File: src/rtl/lsu_mem_master_if.sv
// lsu_mem_master_if -- bundle of the CPU request/response handshake and the
// word-addressed data memory port served by lsu_mem_master.
//
// Signals:
//   req_valid/req_ready        request handshake (accept when both high)
//   req_write, req_size,       store/load, 0=byte 1=half 2=word 3=illegal,
//   req_unsigned               zero- (1) or sign- (0) extension for loads
//   req_addr, req_wdata        byte address, right-aligned store data
//   resp_valid/rdata/err       one-cycle completion pulse with load data/error
//   mem_write_en/addr/         memory write strobe, word index, full write word
//   mem_write_data
//   mem_read_data              combinational read of mem[mem_addr]
//
// Modports:
//   master -- the load/store unit (drives responses and the memory port)
//   slave  -- its environment (CPU pipeline issuing requests + data memory)
interface lsu_mem_master_if;
  logic        req_valid;
  logic        req_ready;
  logic        req_write;
  logic [1:0]  req_size;
  logic        req_unsigned;
  logic [31:0] req_addr;
  logic [31:0] req_wdata;
  logic        resp_valid;
  logic [31:0] resp_rdata;
  logic        resp_err;
  logic        mem_write_en;
  logic [31:0] mem_addr;
  logic [31:0] mem_write_data;
  logic [31:0] mem_read_data;

  modport master (
    input  req_valid, req_write, req_size, req_unsigned, req_addr, req_wdata,
    input  mem_read_data,
    output req_ready, resp_valid, resp_rdata, resp_err,
    output mem_write_en, mem_addr, mem_write_data
  );

  modport slave (
    output req_valid, req_write, req_size, req_unsigned, req_addr, req_wdata,
    output mem_read_data,
    input  req_ready, resp_valid, resp_rdata, resp_err,
    input  mem_write_en, mem_addr, mem_write_data
  );
endinterface

File: src/rtl/lsu_mem_master.sv
// lsu_mem_master -- load/store initiator for the word-addressed data memory.
//
// Accepts one byte/halfword/word request at a time, converts the byte address
// to a word index, performs sub-word stores as read-modify-write and returns
// loads sign- or zero-extended. One request in flight; responses cannot be
// back-pressured.
//
// Ports:
//   clk    single clock, all state on the rising edge
//   rst_n  asynchronous active-low reset
//   bus    lsu_mem_master_if.master (request/response + memory port)
//
// Parameter:
//   MEM_WORDS  number of 32-bit words in the data memory (default `DATA_MEM_SIZE)
//
// Optional feature:
//   LSU_ADDR_CHECK_EN  when defined, a word index >= MEM_WORDS is reported
//                      through resp_err and never reaches the memory.
//
// Latency from the accepting edge T to the resp_valid cycle:
//   error T+1, load T+2, word store T+2, sub-word store T+3.
`ifndef DATA_MEM_SIZE
`define DATA_MEM_SIZE 1024
`endif

module lsu_mem_master #(
  parameter int MEM_WORDS = `DATA_MEM_SIZE
) (
  input logic              clk,
  input logic              rst_n,
  lsu_mem_master_if.master bus
);

  if (MEM_WORDS < 1) begin : g_bad_cfg
    $error("lsu_mem_master: MEM_WORDS must be at least 1");
  end

  typedef enum logic [2:0] {
    S_IDLE,
    S_LOAD,
    S_RMW_RD,
    S_WR,
    S_RESP
  } state_e;

  localparam logic [1:0] SZ_BYTE = 2'd0;
  localparam logic [1:0] SZ_HALF = 2'd1;
  localparam logic [1:0] SZ_WORD = 2'd2;

  state_e      state_q, state_d;
  logic [1:0]  size_q, size_d;
  logic        unsigned_q, unsigned_d;
  logic [1:0]  lane_q, lane_d;
  logic [31:0] wdata_q, wdata_d;
  logic        err_q, err_d;
  logic [31:0] rdata_q, rdata_d;
  logic [31:0] addr_q, addr_d;
  logic [31:0] wr_data_q, wr_data_d;

  // Request decode, valid only while idle.
  logic [31:0] req_idx;
  logic        align_err;
  logic        range_err;
  logic        req_err;

  always_comb begin
    req_idx = {2'b00, bus.req_addr[31:2]};
    unique case (bus.req_size)
      SZ_BYTE: align_err = 1'b0;
      SZ_HALF: align_err = bus.req_addr[0];
      SZ_WORD: align_err = (bus.req_addr[1:0] != 2'b00);
      default: align_err = 1'b1;
    endcase
  end

`ifdef LSU_ADDR_CHECK_EN
  localparam logic [31:0] MEM_WORDS_W = 32'(MEM_WORDS);
  assign range_err = (req_idx >= MEM_WORDS_W);
`else
  // No range check: the index goes to the memory unmodified.
  assign range_err = 1'b0;
`endif

  assign req_err = align_err | range_err;

  // Lane alignment for the captured request: load extraction and store merge.
  logic [4:0]  lane_shift;
  logic [31:0] rd_shifted;
  logic [31:0] load_ext;
  logic [31:0] lane_mask;
  logic [31:0] merged;

  always_comb begin
    lane_shift = {lane_q, 3'b000};
    rd_shifted = bus.mem_read_data >> lane_shift;
    unique case (size_q)
      SZ_BYTE: load_ext = unsigned_q ? {24'h0, rd_shifted[7:0]}
                                     : {{24{rd_shifted[7]}}, rd_shifted[7:0]};
      SZ_HALF: load_ext = unsigned_q ? {16'h0, rd_shifted[15:0]}
                                     : {{16{rd_shifted[15]}}, rd_shifted[15:0]};
      default: load_ext = bus.mem_read_data;
    endcase
    lane_mask = (size_q == SZ_BYTE) ? (32'h0000_00FF << lane_shift)
                                    : (32'h0000_FFFF << lane_shift);
    // Only the addressed lane(s) take store data; the rest keep memory contents.
    merged = (bus.mem_read_data & ~lane_mask) | ((wdata_q << lane_shift) & lane_mask);
  end

  // Next-state and datapath updates.
  always_comb begin
    // NOTE: every signal assigned here gets a default first so no path can
    // leave it unassigned, which would infer a latch.
    state_d    = state_q;
    size_d     = size_q;
    unsigned_d = unsigned_q;
    lane_d     = lane_q;
    wdata_d    = wdata_q;
    err_d      = err_q;
    rdata_d    = rdata_q;
    addr_d     = addr_q;
    wr_data_d  = wr_data_q;

    unique case (state_q)
      S_IDLE: begin
        if (bus.req_valid) begin
          size_d     = bus.req_size;
          unsigned_d = bus.req_unsigned;
          lane_d     = bus.req_addr[1:0];
          wdata_d    = bus.req_wdata;
          err_d      = req_err;
          rdata_d    = 32'h0;
          if (req_err) begin
            // mem_addr keeps its previous value: an erroring request never
            // touches the memory.
            state_d = S_RESP;
          end else begin
            addr_d = req_idx;
            if (!bus.req_write) begin
              state_d = S_LOAD;
            end else if (bus.req_size == SZ_WORD) begin
              wr_data_d = bus.req_wdata;
              state_d   = S_WR;
            end else begin
              state_d = S_RMW_RD;
            end
          end
        end
      end
      S_LOAD: begin
        rdata_d = load_ext;
        state_d = S_RESP;
      end
      S_RMW_RD: begin
        wr_data_d = merged;
        state_d   = S_WR;
      end
      S_WR:    state_d = S_RESP;
      S_RESP:  state_d = S_IDLE;
      default: state_d = S_IDLE;
    endcase
  end

  // NOTE: state registers use non-blocking assignments so every flop samples
  // the pre-edge values regardless of statement order.
  always_ff @(posedge clk or negedge rst_n) begin
    if (!rst_n) begin
      state_q    <= S_IDLE;
      size_q     <= SZ_BYTE;
      unsigned_q <= 1'b0;
      lane_q     <= 2'b00;
      wdata_q    <= 32'h0;
      err_q      <= 1'b0;
      rdata_q    <= 32'h0;
      addr_q     <= 32'h0;
      wr_data_q  <= 32'h0;
    end else begin
      state_q    <= state_d;
      size_q     <= size_d;
      unsigned_q <= unsigned_d;
      lane_q     <= lane_d;
      wdata_q    <= wdata_d;
      err_q      <= err_d;
      rdata_q    <= rdata_d;
      addr_q     <= addr_d;
      wr_data_q  <= wr_data_d;
    end
  end

  // Outputs decode straight from registered state, so reset drops the write
  // strobe immediately.
  assign bus.req_ready      = (state_q == S_IDLE);
  assign bus.resp_valid     = (state_q == S_RESP);
  assign bus.resp_rdata     = rdata_q;
  assign bus.resp_err       = err_q;
  assign bus.mem_write_en   = (state_q == S_WR);
  assign bus.mem_addr       = addr_q;
  assign bus.mem_write_data = wr_data_q;

endmodule

File: src/flat_wrapper.sv
// flat-port wrapper written by rule: the top's interface ports become plain ports
module lsu_mem_master_flat 
#(
  parameter int MEM_WORDS = `DATA_MEM_SIZE
)
  (clk, rst_n, bus_req_valid, bus_req_write, bus_req_size, bus_req_unsigned, bus_req_addr, bus_req_wdata, bus_mem_read_data, bus_req_ready, bus_resp_valid, bus_resp_rdata, bus_resp_err, bus_mem_write_en, bus_mem_addr, bus_mem_write_data);
  lsu_mem_master_if bus_i ();
  input logic clk;
  input logic rst_n;
  input wire logic [$bits(bus_i.req_valid)-1:0] bus_req_valid;
  input wire logic [$bits(bus_i.req_write)-1:0] bus_req_write;
  input wire logic [$bits(bus_i.req_size)-1:0] bus_req_size;
  input wire logic [$bits(bus_i.req_unsigned)-1:0] bus_req_unsigned;
  input wire logic [$bits(bus_i.req_addr)-1:0] bus_req_addr;
  input wire logic [$bits(bus_i.req_wdata)-1:0] bus_req_wdata;
  input wire logic [$bits(bus_i.mem_read_data)-1:0] bus_mem_read_data;
  output wire logic [$bits(bus_i.req_ready)-1:0] bus_req_ready;
  output wire logic [$bits(bus_i.resp_valid)-1:0] bus_resp_valid;
  output wire logic [$bits(bus_i.resp_rdata)-1:0] bus_resp_rdata;
  output wire logic [$bits(bus_i.resp_err)-1:0] bus_resp_err;
  output wire logic [$bits(bus_i.mem_write_en)-1:0] bus_mem_write_en;
  output wire logic [$bits(bus_i.mem_addr)-1:0] bus_mem_addr;
  output wire logic [$bits(bus_i.mem_write_data)-1:0] bus_mem_write_data;
  assign bus_i.req_valid = bus_req_valid;
  assign bus_i.req_write = bus_req_write;
  assign bus_i.req_size = bus_req_size;
  assign bus_i.req_unsigned = bus_req_unsigned;
  assign bus_i.req_addr = bus_req_addr;
  assign bus_i.req_wdata = bus_req_wdata;
  assign bus_i.mem_read_data = bus_mem_read_data;
  assign bus_req_ready = bus_i.req_ready;
  assign bus_resp_valid = bus_i.resp_valid;
  assign bus_resp_rdata = bus_i.resp_rdata;
  assign bus_resp_err = bus_i.resp_err;
  assign bus_mem_write_en = bus_i.mem_write_en;
  assign bus_mem_addr = bus_i.mem_addr;
  assign bus_mem_write_data = bus_i.mem_write_data;
  lsu_mem_master #(.MEM_WORDS(MEM_WORDS)) u_core (.clk(clk), .rst_n(rst_n), .bus(bus_i));
endmodule
File: config.mk
export PLATFORM = ihp-sg13g2
export DESIGN_NAME = lsu_mem_master_flat
export DESIGN_NICKNAME = d
export VERILOG_FILES = /design/src/rtl/lsu_mem_master_if.sv /design/src/rtl/lsu_mem_master.sv /design/src/flat_wrapper.sv
export SDC_FILE = /design/constraint.sdc
export NUM_CORES = 1
export LEC_CHECK = 0
export BUFFER_PORTS_ARGS = -buffer_cell sg13g2_buf_2
export CAP_MARGIN = 30
export CELL_PAD_IN_SITES_DETAIL_PLACEMENT = 1
export CELL_PAD_IN_SITES_GLOBAL_PLACEMENT = 1
export CORE_MARGIN = 24
export CORE_UTILIZATION = 41
export CTS_CLUSTER_SIZE = 8
export DETAILED_ROUTE_END_ITERATION = 12
export PLACE_DENSITY_LB_ADDON = 0.08
export SLEW_MARGIN = 10
export SYNTH_ARGS = -nofsm -noshare
export SYNTH_HDL_FRONTEND = slang
export SYNTH_SLANG_ARGS = --single-unit
File: constraint.sdc
create_clock -name clk -period 1.3 [get_ports clk]
set_input_delay 0.065 -clock clk [delete_from_list [all_inputs] [get_ports clk]]
set_output_delay 0.065 -clock clk [all_outputs]
set_load 0.01 [all_outputs]
File: ihp-sg13g2_excerpts/config.mk
# From ihp-sg13g2/config.mk (excerpt)
# A value set with ?= is a default, which the design's own settings replace.
export DONT_USE_CELLS += \
sg13g2_lgcp_1 \
sg13g2_sighold \
sg13g2_slgcp_1 \
sg13g2_dfrbp_2
export IO_PLACER_V ?= Metal2
export IO_PLACER_H ?= Metal3
export CORE_MARGIN ?= 17.5
export PLACE_DENSITY ?= 0.65
export MIN_ROUTING_LAYER    ?= Metal2
export MAX_ROUTING_LAYER    ?= Metal5
File: ihp-sg13g2_excerpts/tech.lef
# From ihp-sg13g2/lef/sg13g2_tech.lef (excerpt)
LAYER Metal2
  TYPE ROUTING ;
  DIRECTION VERTICAL ;
  PITCH 0.48 ;
  WIDTH 0.20 ;
END Metal2
LAYER Metal3
  TYPE ROUTING ;
  DIRECTION HORIZONTAL ;
  PITCH 0.42 ;
  WIDTH 0.20 ;
END Metal3
LAYER Metal4
  TYPE ROUTING ;
  DIRECTION VERTICAL ;
  PITCH 0.48 ;
  WIDTH 0.20 ;
END Metal4
LAYER Metal5
  TYPE ROUTING ;
  DIRECTION HORIZONTAL ;
  PITCH 0.42 ;
  WIDTH 0.20 ;
END Metal5
# From ihp-sg13g2/lef/sg13g2_stdcell.lef (excerpt)
SITE CoreSite
  CLASS CORE ;
  SIZE 0.48 BY 3.78 ;
END CoreSite
File: ihp-sg13g2_excerpts/setRC.tcl
# From ihp-sg13g2/setRC.tcl (excerpt)
# Resistance in kohm and capacitance in pF, per um of wire. Final timing uses extracted values instead.
set_layer_rc -layer Metal2 -resistance 2.53519E-03 -capacitance 1.69121E-04
set_layer_rc -layer Metal3 -resistance 1.54329E-03 -capacitance 1.82832E-04
set_layer_rc -layer Metal4 -resistance 6.31424E-04 -capacitance 1.66454E-04
set_layer_rc -layer Metal5 -resistance 6.84051E-04 -capacitance 8.57431E-05
set_wire_rc -signal -resistance 2.07259E-03 -capacitance 1.73072E-04
set_wire_rc -clock -resistance 2.48603E-03 -capacitance 1.44812E-04
File: ihp-sg13g2_excerpts/cells.lib
/* Excerpt of the cell library that the flow read, with its values unchanged. Cells: for some kinds
   of gate, the type with the most instances after synthesis of the first run. It also covers part
   of the worst setup path after synthesis of the first run. Some of that path's arcs have their
   delay table, in full. Of an arc's conditions, only those that set its delay on the path are kept.
   Further tables are examples, with their first few index points only. Other cells, attributes and
   tables are omitted. */
/* ihp-sg13g2/lib/sg13g2_stdcell_typ_1p20V_25C.lib */
library (sg13g2_stdcell_typ_1p20V_25C) {
  delay_model : table_lookup;
  capacitive_load_unit (1,pf);
  leakage_power_unit : "1pW";
  time_unit : "1ns";
  voltage_unit : "1V";
  nom_temperature : 25;
  nom_voltage : 1.2;
  operating_conditions (sg13g2_stdcell_typ_1p20V_25C) {
    process : 1;
    temperature : 25;
    voltage : 1.2;
  }
  lu_table_template (TIMING_DELAY_7x7ds1) {
    variable_1 : input_net_transition;
    variable_2 : total_output_net_capacitance;
  }
  power_lut_template (passive_POWER_7x1ds1) {
    variable_1 : input_transition_time;
  }
  cell (sg13g2_a22oi_1) {
    area : 10.8486;
    pin (Y) {
      direction : "output";
      function : "!((A1*A2)+(B1*B2))";
      max_capacitance : 0.3;
      timing () {
        related_pin : "A2";
        timing_sense : negative_unate;
        timing_type : combinational;
        when : "(A1 * B1)";
        cell_rise (TIMING_DELAY_7x7ds1) {
          index_1 ("0.0186, 0.0966, 0.174, 0.3294, 0.6408, 1.263, 2.5074");
          index_2 ("0.001, 0.0234, 0.039, 0.0648, 0.108, 0.18, 0.3");
          values ( \
            "0.0613914, 0.19217, 0.281642, 0.430346, 0.678371, 1.09188, 1.78201", \
            "0.0914372, 0.225951, 0.315976, 0.46448, 0.713476, 1.12657, 1.81727", \
            "0.110246, 0.254308, 0.345001, 0.493732, 0.742196, 1.15669, 1.84546", \
            "0.135567, 0.304329, 0.400462, 0.552075, 0.801306, 1.21529, 1.90483", \
            "0.166234, 0.383976, 0.495571, 0.660718, 0.918833, 1.33579, 2.02576", \
            "0.19977, 0.497113, 0.636707, 0.833165, 1.12242, 1.56313, 2.26241", \
            "0.24372, 0.647254, 0.836079, 1.09066, 1.4424, 1.95054, 2.70573" \
          );
        }
      }
    }
    pin (A1) {
      direction : "input";
      capacitance : 0.00310361;
    }
    pin (A2) {
      direction : "input";
      capacitance : 0.00309569;
    }
    pin (B1) {
      direction : "input";
      capacitance : 0.00303787;
    }
    pin (B2) {
      direction : "input";
      capacitance : 0.00301539;
    }
  }
  cell (sg13g2_buf_16) {
    area : 45.36;
    pin (X) {
      direction : "output";
      function : "A";
      max_capacitance : 4.8;
      timing () {
        related_pin : "A";
        timing_sense : positive_unate;
        timing_type : combinational;
        cell_fall (TIMING_DELAY_7x7ds1) {
          index_1 ("0.0186, 0.0966, 0.174, 0.3294, 0.6408, 1.263, 2.5074");
          index_2 ("0.001, 0.3744, 0.624, 1.0368, 1.728, 2.88, 4.8");
          values ( \
            "0.0631229, 0.12956, 0.165312, 0.223308, 0.320019, 0.480939, 0.749005", \
            "0.100157, 0.167888, 0.203552, 0.261638, 0.358405, 0.519348, 0.78702", \
            "0.124746, 0.194519, 0.230303, 0.288416, 0.385101, 0.546034, 0.813954", \
            "0.160312, 0.234926, 0.270804, 0.328902, 0.425571, 0.586231, 0.854067", \
            "0.208986, 0.292811, 0.329244, 0.386726, 0.482565, 0.643289, 0.910704", \
            "0.26891, 0.367907, 0.406347, 0.464199, 0.560185, 0.719694, 0.985989", \
            "0.346639, 0.465055, 0.50836, 0.569306, 0.66554, 0.826143, 1.0922" \
          );
        }
      }
    }
    pin (A) {
      direction : "input";
      capacitance : 0.0170499;
    }
  }
  cell (sg13g2_dfrbpq_1) {
    area : 48.9888;
    cell_leakage_power : 510.516;
    pin (Q) {
      direction : "output";
      function : "IQ";
      max_capacitance : 0.3;
    }
    pin (CLK) {
      direction : "input";
      capacitance : 0.00276968;
      internal_power () {
        rise_power (passive_POWER_7x1ds1) {
          index_1 ("0.0186, 0.0966, 0.174");
          values ( \
            "0.0110468, 0.0106605, 0.0106869" \
          );
        }
      }
    }
    pin (D) {
      direction : "input";
      capacitance : 0.00141962;
    }
    pin (RESET_B) {
      direction : "input";
      capacitance : 0.00508666;
    }
    ff (IQ,IQN) {
      clear : "RESET_B'";
      clocked_on : "CLK";
      next_state : "D";
    }
  }
  cell (sg13g2_mux2_1) {
    area : 18.144;
    cell_leakage_power : 246.339;
    pin (X) {
      direction : "output";
      function : "(!S*A0)+(S*A1)";
      max_capacitance : 0.3;
    }
    pin (A0) {
      direction : "input";
      capacitance : 0.00278055;
    }
    pin (A1) {
      direction : "input";
      capacitance : 0.00288461;
    }
    pin (S) {
      direction : "input";
      capacitance : 0.00505031;
    }
  }
  cell (sg13g2_nand2_1) {
    area : 7.2576;
    cell_leakage_power : 81.2456;
    pin (Y) {
      direction : "output";
      function : "!(A*B)";
      max_capacitance : 0.3;
    }
    pin (A) {
      direction : "input";
      capacitance : 0.00288593;
    }
    pin (B) {
      direction : "input";
      capacitance : 0.00297812;
    }
  }
  cell (sg13g2_nor4_2) {
    area : 21.7728;
    pin (Y) {
      direction : "output";
      function : "!(A+B+C+D)";
      max_capacitance : 0.6;
      timing () {
        related_pin : "A";
        timing_sense : negative_unate;
        timing_type : combinational;
        cell_rise (TIMING_DELAY_7x7ds1) {
          index_1 ("0.0186, 0.0966, 0.174, 0.3294, 0.6408, 1.263, 2.5074");
          index_2 ("0.001, 0.0468, 0.078, 0.1296, 0.216, 0.36, 0.6");
          values ( \
            "0.111204, 0.386114, 0.570494, 0.875226, 1.38517, 2.23498, 3.65122", \
            "0.13666, 0.41212, 0.597162, 0.9026, 1.41326, 2.26325, 3.67965", \
            "0.153314, 0.431654, 0.616906, 0.92241, 1.43355, 2.28362, 3.69974", \
            "0.175937, 0.465974, 0.651832, 0.95763, 1.47227, 2.31937, 3.73643", \
            "0.202236, 0.523651, 0.715443, 1.02435, 1.53574, 2.3867, 3.80406", \
            "0.226634, 0.61119, 0.819002, 1.14323, 1.66535, 2.51877, 3.93516", \
            "0.251214, 0.738489, 0.981652, 1.3404, 1.89618, 2.77534, 4.20275" \
          );
        }
      }
    }
    pin (A) {
      direction : "input";
      capacitance : 0.00575888;
    }
    pin (B) {
      direction : "input";
      capacitance : 0.00571716;
    }
    pin (C) {
      direction : "input";
      capacitance : 0.00567206;
    }
    pin (D) {
      direction : "input";
      capacitance : 0.00553397;
    }
  }
}
[The excerpt's cells in the synthesized netlist of the first run]
Cells by type
  dfrbpq_1: number 119, total area 5829.7 µm²
  mux2_1: number 84, total area 1524.1 µm²
  nand2_1: number 68, total area 493.5 µm²
  a22oi_1: number 50, total area 542.4 µm²
  buf_16: number 2, total area 90.7 µm²
  nor4_2: number 1, total area 21.8 µm²
  types not in the excerpt (22): number 269, total area 2560.1 µm²
  total: number 593, total area 11062.3 µm²

[Slew, load and delay along the worst setup path after synthesis of the first run]
Ideal clock, no wire load.
Launch
  kind: register -> register
  clock arrival at the launching flip-flop: 0.0000 ns
Arc by arc
  dfrbpq_1: pins CLK->Q, edges rise->fall, input slew 0.0000 ns, fanout 1, load 0.0084 pF, cell delay 0.1635 ns
  buf_8: pins A->X, edges fall->fall, input slew 0.0358 ns, fanout 6, load 0.0234 pF, cell delay 0.0791 ns
  nor4_2: pins A->Y, edges fall->rise, input slew 0.0249 ns, fanout 1, load 0.0031 pF, cell delay 0.1260 ns
  nand4_1: pins D->Y, edges rise->fall, input slew 0.0895 ns, fanout 1, load 0.0036 pF, cell delay 0.1270 ns
  buf_4: pins A->X, edges fall->fall, input slew 0.0808 ns, fanout 10, load 0.0332 pF, cell delay 0.1149 ns
  and2_1: pins B->X, edges fall->fall, input slew 0.0415 ns, fanout 1, load 0.0084 pF, cell delay 0.0908 ns
  buf_8: pins A->X, edges fall->fall, input slew 0.0374 ns, fanout 4, load 0.0406 pF, cell delay 0.0860 ns
  buf_16: pins A->X, edges fall->fall, input slew 0.0312 ns, fanout 10, load 0.0297 pF, cell delay 0.0742 ns
  a22oi_1: pins A2->Y, edges fall->rise, input slew 0.0220 ns, fanout 1, load 0.0033 pF, cell delay 0.0761 ns
  o21ai_1: pins B1->Y, edges rise->fall, input slew 0.0731 ns, fanout 1, load 0.0014 pF, cell delay 0.0471 ns
End of the path
  arrival: 0.9848 ns
  data required time: 1.1739 ns
  slack: 0.1891 ns

==> impl_metrics.env, run 1 <==
export IMPL_die_y_um=212
export IMPL_initial_core_util_pct=42.5
export IMPL_clock_latency_ns=0.38
export IMPL_yosys_warnings=1
export IMPL_io_pins=203
export IMPL_slew_headroom_pct=89.5
export IMPL_wirelength_um=36300
export IMPL_drv_fanout=1
export IMPL_wl_metal3_um=16100
export IMPL_drtPass1Iterations=5
export IMPL_drive_gt1_share_pct=31.2
export IMPL_htreeDepth=5
export IMPL_cts_tree="built"
export IMPL_hold_slack_ns=0.0986
export IMPL_dp_hpwl_um=26700
export IMPL_clock_path_buffers=3
export IMPL_critPathRequiredTime_ns=1.55
export IMPL_seq_area_um2=5830
export IMPL_dieArea_um2=45100
export IMPL_tap_cell_count=0
export IMPL_drv_cap=0
export IMPL_period_needed_ns=1.24
export IMPL_ys_types=28
export IMPL_crit_arrival_ns=1.48
export IMPL_ant_nets=0
export IMPL_num_rows=42
export IMPL_vias_per_cell=6.19
export IMPL_min_period_over_period_pct=95.0
export IMPL_fill_cells=1590
export IMPL_gp_congestion=0.596
export IMPL_final_cell_count_no_fill=998
export IMPL_clk_pin_slew_ns=0.02
export IMPL_first_iter_violations=396
export IMPL_maxSlewViolCount=0
export IMPL_route_metal4_wl_um=1130
export IMPL_pre_cts_ws_ns=0.0352
export IMPL_multi_input_area_um2=4450
export IMPL_dp_cells=835
export IMPL_p_leak_nw=670
export IMPL_ir_drop_mv=36.5
export IMPL_die_width_um=212
export IMPL_route_detailed_wl_per_inst_um=36.3
export IMPL_outcome="complete, but fails checks"
export IMPL_synth_seq_cells=119
export IMPL_grt_pass1_vias=6718
export IMPL_power_per_cell_area_nw_per_um2=1220
export IMPL_hold_violations=0
export IMPL_syn_area_per_cell_um2=18.7
export IMPL_fin_skew_ns=0.0156
export IMPL_area_growth_pct=47.5
export IMPL_endpoint_kind="register"
export IMPL_fmax_mhz=809
export IMPL_track_usage_pct=10.6
export IMPL_crit_path_max_fanout=7
export IMPL_tightestPinTransition_ns=0.263
export IMPL_antenna_found_initial=0
export IMPL_cts_buffers_inserted=49
export IMPL_ys_seq_area_share_pct=52.7
export IMPL_setup_viol=0
export IMPL_syn_area_um2=11100
export IMPL_grt_pass1_wl_um=53200
export IMPL_violations="fanout limit"
export IMPL_drc=0
export IMPL_gr_total_overflow=0
export IMPL_cts_sinks=119
export IMPL_wl_metal2_um=19100
export IMPL_maxUsedRoutingLayer="Metal5"
export IMPL_hold_class="input port to async pin"
export IMPL_n_antenna_cell=0
export IMPL_portBuffers=200
export IMPL_root_buffer="buf_8"
export IMPL_via_count=6181
export IMPL_synthCells=593
export IMPL_critPathKind="register to register"
export IMPL_timing_final_ws_setup_ns=0.0645
export IMPL_core_um2=26100
export IMPL_fin_nets=1094
export IMPL_grt_max_degree=17
export IMPL_worstSetupStartpointType="register"
## cells in the final DEF (no fill, tap or decap), types with 2 or more instances in the layout
master,instances
a21oi_1,35
a221oi_1,8
a22oi_1,50
and2_1,2
and2_2,3
buf_1,57
buf_16,16
buf_2,229
buf_4,6
buf_8,39
dfrbpq_1,118
dlygate4sd3_1,101
inv_1,27
mux2_1,84
nand2_1,66
nand2_2,4
nand2b_1,10
nand2b_2,2
nand3_1,7
nor2_1,36
nor2_2,6
nor2b_1,17
nor3_1,3
nor3_2,2
o21ai_1,54
or3_1,8
tielo,2
## registers in the layout (all words and copies together) (netlist names)
register	flops
u_core.bus.mem_addr	30
u_core.wdata_q	16
u_core.unsigned_q	1
u_core.bus.resp_err	1
u_core.state_q	3
u_core.size_q	2
u_core.bus.mem_write_data	32
u_core.lane_q	2
u_core.bus.resp_rdata	32
## logic make-up after synthesis
kind of cell | count (synthesis) | share of synthesized area [%]
AO/OA/AOI/OAI | 147 | 13.3
flip-flops | 119 | 52.7
multiplexers | 84 | 13.8
other | 1 | 0.0656
buffers and inverters | 72 | 7.35
AND/OR/NAND/NOR | 170 | 12.9
## Yosys cell counts
| master | count | share of area [%] |
|---|---|---|
| buf_4 | 12 | 1.6 |
| a221oi_1 | 8 | 1.0 |
| buf_16 | 2 | 0.82 |
| nor4_2 | 1 | 0.20 |
| and2_1 | 5 | 0.41 |
| o21ai_1 | 54 | 4.4 |
| tielo | 1 | 0.066 |
| a22oi_1 | 50 | 4.9 |
| nand4_1 | 1 | 0.098 |
| buf_1 | 15 | 0.98 |
| inv_1 | 18 | 0.89 |
| a21oi_1 | 35 | 2.9 |
| nor3_1 | 3 | 0.25 |
| nand2_2 | 2 | 0.20 |
| nor2_1 | 38 | 2.5 |
| and3_1 | 1 | 0.11 |
| nor2b_1 | 18 | 1.5 |
| nand2_1 | 68 | 4.5 |
| mux2_1 | 84 | 14 |
| buf_8 | 8 | 1.7 |
| or3_1 | 8 | 0.92 |
| nor3_2 | 2 | 0.30 |
| nand3_1 | 7 | 0.57 |
| dfrbpq_1 | 119 | 53 |
| inv_2 | 1 | 0.066 |
| nand2b_1 | 12 | 0.98 |
| buf_2 | 16 | 1.3 |
| nor2_2 | 4 | 0.39 |
## report_power, final
part,internal (mW),switching [mW]
logic,3.18,3.34
clock network,3.66,1.49
registers,7.46,0.765
total,14.3,5.59
## routing by layer
layer / vias to the layer above / track usage (%)
Metal5: - / 0
Metal4: 2 / 0.204
Metal3: 147 / 16.8
Metal2: 3057 / 26.5
Metal1: 2975 / -
## path summary, 6_finish.rpt
kind	from	endpoint	slack [ns]	cells past startpoint
setup reg to reg	u_core.lane_q[1]	u_core.bus.resp_rdata[1]	0.06	8
setup / recovery	u_core.lane_q[1]	u_core.bus.resp_rdata[1]	0.06	8
min in group clk	bus_req_addr[25]	u_core.bus.mem_addr[23]	0.25	3
hold / removal	rst_n	u_core.bus.mem_write_data[26]	0.1	2
hold reg to reg	u_core.bus.resp_rdata[0]	u_core.bus.resp_rdata[0]	0.29	2
max in group asynchronous	rst_n	u_core.bus.resp_err	0.80	3
## worst max-delay path, stage by stage, from the launching register on
cell	delay (ns)
dfrbpq_1	0.25
buf_1	0.16
nand2b_1	0.09
buf_1	0.14
buf_1	0.15
nor2_1	0.08
a21oi_1	0.05
nor2_1	0.10
o21ai_1	0.09
## stage by stage
step | setup TNS [ns] | total power [mW] | util, % | area, um^2
finish | 0 | 19.9 | 62.6 | 16300
global route | -0.0275 | 20.9 | 62.6 | 16300
CTS | 0 | 19.7 | 62.2 | 16200
detailed placement | 0 | 14.3 | 49.9 | 13000
global placement | 0 | 14.2 | 49.9 | 13000
floorplan | 0 | 11.9 | - | 11100
## what timing repair did
item                                    CTS  global route
hold buffers                            101             0
pin swaps                                 0             5
gates resized for setup                   1            20
endpoints found under the hold margin   118             0
gates cloned                              0             0
endpoints found under the setup margin    1            49
setup buffers                             0             5
## cell type report
type	count	share of cell area, %
repair buffers	399	26.8
flip-flops and latches	119	35.7
multi-input cells	401	27.3
clock buffers	49	9.22
tie cells	2	0.0889
clock inverters	9	0.300
inverters	19	0.645
No activity file was read; power rests on OpenSTA's default activity.
==> run 2, diff against run 1 <==
Settings changed: REMOVE_ABC_BUFFERS from default to 1.
==> impl_metrics.env, run 2 (synthesized netlist as in run 1, its figures left out) <==
export IMPL_fmax_mhz=821
export IMPL_min_delay_start="bus_req_wdata[29]"
export IMPL_pwr_share_clk_pct=26.0
export IMPL_hold_class="input port to register"
export IMPL_core_um2=26100
export IMPL_dp_cells=834
export IMPL_reg2reg_from="u_core.size_q[0]"
export IMPL_track_usage_pct=10.3
export IMPL_p_int_mw=14.3
export IMPL_crit_path_max_fanout=8
export IMPL_layout_commonest_cell="buf_2"
export IMPL_seqPwrFrac_pct=41.6
export IMPL_htreeDepth=5
export IMPL_vias_per_cell=6.03
export IMPL_drtPass1Iterations=4
export IMPL_wl_metal2_um=18900
export IMPL_p_leak_nw=659
export IMPL_regToRegSetupSlack_ns=0.08
export IMPL_initial_core_util_pct=42.5
export IMPL_hold_end="u_core.bus.mem_write_data[29]"
export IMPL_maxSlewViolCount=0
export IMPL_grt_pass1_vias=6676
export IMPL_r2r_end="u_core.bus.resp_rdata[18]"
export IMPL_clock_path_buffers=3
export IMPL_crit_arrival_ns=1.46
export IMPL_io_pins=203
export IMPL_clk_pin_slew_ns=0.02
export IMPL_final_cell_count_no_fill=1006
export IMPL_drv_cap=0
export IMPL_antenna_found_initial=0
export IMPL_drc=0
export IMPL_p_total_mw=19.9
export IMPL_mostFrequentLayoutCells="226 x buf_2, 116 x dfrbpq_1, 102 x dlygate4sd3_1"
export IMPL_r2r_cells=7
export IMPL_first_iter_violations=251
export IMPL_fin_nets=1102
export IMPL_critPathRequiredTime_ns=1.54
export IMPL_power_per_cell_area_nw_per_um2=1210
export IMPL_die_y_um=212
export IMPL_portBuffers=200
export IMPL_num_rows=42
export IMPL_tightestPinTransition_ns=0.258
export IMPL_swShare_pct=28.1
export IMPL_cts_buffers_inserted=49
export IMPL_via_count=6066
export IMPL_route_metal4_wl_um=536
export IMPL_worstSetupStartpointType="register"
export IMPL_grt_pass1_wl_um=51900
export IMPL_gp_congestion=0.592
export IMPL_dp_hpwl_um=26400
export IMPL_hold_violations=0
export IMPL_drv_fanout=1
export IMPL_min_period_over_period_pct=93.7
export IMPL_cts_sinks=119
export IMPL_fill_cells=1609
export IMPL_clock_latency_ns=0.37
export IMPL_gr_total_overflow=0
export IMPL_min_path_cells=4
export IMPL_area_growth_pct=48.2
export IMPL_endpoint_kind="register"
export IMPL_ant_nets=0
export IMPL_dieArea_um2=45100
export IMPL_ir_drop_mv=31.4
export IMPL_grt_max_degree=17
export IMPL_period_needed_ns=1.22
export IMPL_maxUsedRoutingLayer="Metal4"
export IMPL_critPathKind="register to register"
export IMPL_p_sw_mw=5.59
export IMPL_cts_tree="built"
export IMPL_n_antenna_cell=0
export IMPL_share_comb_of_total_power_pct=32.5
export IMPL_wirelength_um=35500
export IMPL_root_buffer="buf_8"
export IMPL_tap_cell_count=0
export IMPL_violations="fanout limit"
export IMPL_setup_viol=0
export IMPL_slew_headroom_pct=89.7
export IMPL_outcome="complete, but fails checks"
export IMPL_fin_skew_ns=0.0142
export IMPL_die_width_um=212
export IMPL_drive_gt1_share_pct=30.5
export IMPL_route_detailed_wl_per_inst_um=35.3
export IMPL_wl_metal3_um=16100
-- run 2: changes by cell type in the layout (fill, tap and decap cells not counted), moves of 2 or more --
cell,before,now
buf_2,229,226
nand2_1,66,68
nand2b_1,10,12
nand2b_2,2,0
buf_4,6,8
dfrbpq_1,118,116
buf_1,57,64
dfrbpq_2,1,3
nand2_2,4,2
-- run 2: worst max-delay path by stage --
stage                      start                       endpoint  slack [ns]  depth (start not counted)
2_1_floorplan  u_core.state_q[0]         u_core.bus.mem_addr[0]       -0.61                          4
3_3_place_gp   u_core.state_q[1]        u_core.bus.mem_addr[15]        0.05                          5
3_5_place_dp   u_core.state_q[1]        u_core.bus.mem_addr[13]       -0.02                          5
4_1_cts        u_core.state_q[1]              u_core.wdata_q[4]       0.002                          5
5_1_grt        u_core.state_q[2]  u_core.bus.mem_write_data[18]       -0.03                          7
6_report        u_core.size_q[0]      u_core.bus.resp_rdata[18]        0.08                          7
-- run 2: what timing repair did --
item	CTS	global route
hold buffers	101	1
endpoints found under the setup margin	15	86
pin swaps	1	7
setup buffers	0	12
endpoints found under the hold margin	119	2
resized for setup	2	16
-- run 2: power by group through the flow --
stage / clock network [mW] / registers (mW) / logic [mW]
CTS: 5.18 / 8.24 / 6.34
finish: 5.17 / 8.28 / 6.47
floorplan: 0 / 8.46 / 2.88
global placement: 0 / 8.21 / 5.96
detailed placement: 0 / 8.26 / 6.08
global route: 5.41 / 8.42 / 7.05
-- run 2: layout make-up --
type	count	area, um^2	share of cell area [%]
multi-input combinational	401	4430	27.0
clock inverter	9	49.0	0.299
timing repair buffer	407	4460	27.2
tie	2	14.5	0.0885
clock buffer	49	1500	9.17
sequential	119	5840	35.6
inverter	19	105	0.642
-- run 2: metrics by stage --
stage	hold slack (ns)	util (%)	worst slack [ns]	area [um^2]	setup TNS [ns]
global route	0.196	62.9	-0.0288	16400	-0.106
detailed placement	0.228	49.9	-0.0199	13000	-0.0797
CTS	0.00287	62.2	0.00171	16200	0
floorplan	0.159	-	-0.613	10400	-24.79
global placement	0.226	49.9	0.0463	13000	0
finish	0.241	62.9	0.0824	16400	0
-- run 2: worst max-delay path, stage by stage (launching register included) --
cell and delay (ns):
dfrbpq_1 0.29, buf_2 0.17, nor2b_1 0.13, a22oi_1 0.12, nand2_1 0.07, nand2_2 0.12, buf_2 0.15, nand2_1 0.05
-- run 2: routing by layer --
metal | track usage [%] | vias to the layer above
Metal1 | - | 2994
Metal2 | 25.0 | 2987
Metal3 | 17.0 | 85
Metal4 | 0.175 | 0
Metal5 | 0 | -
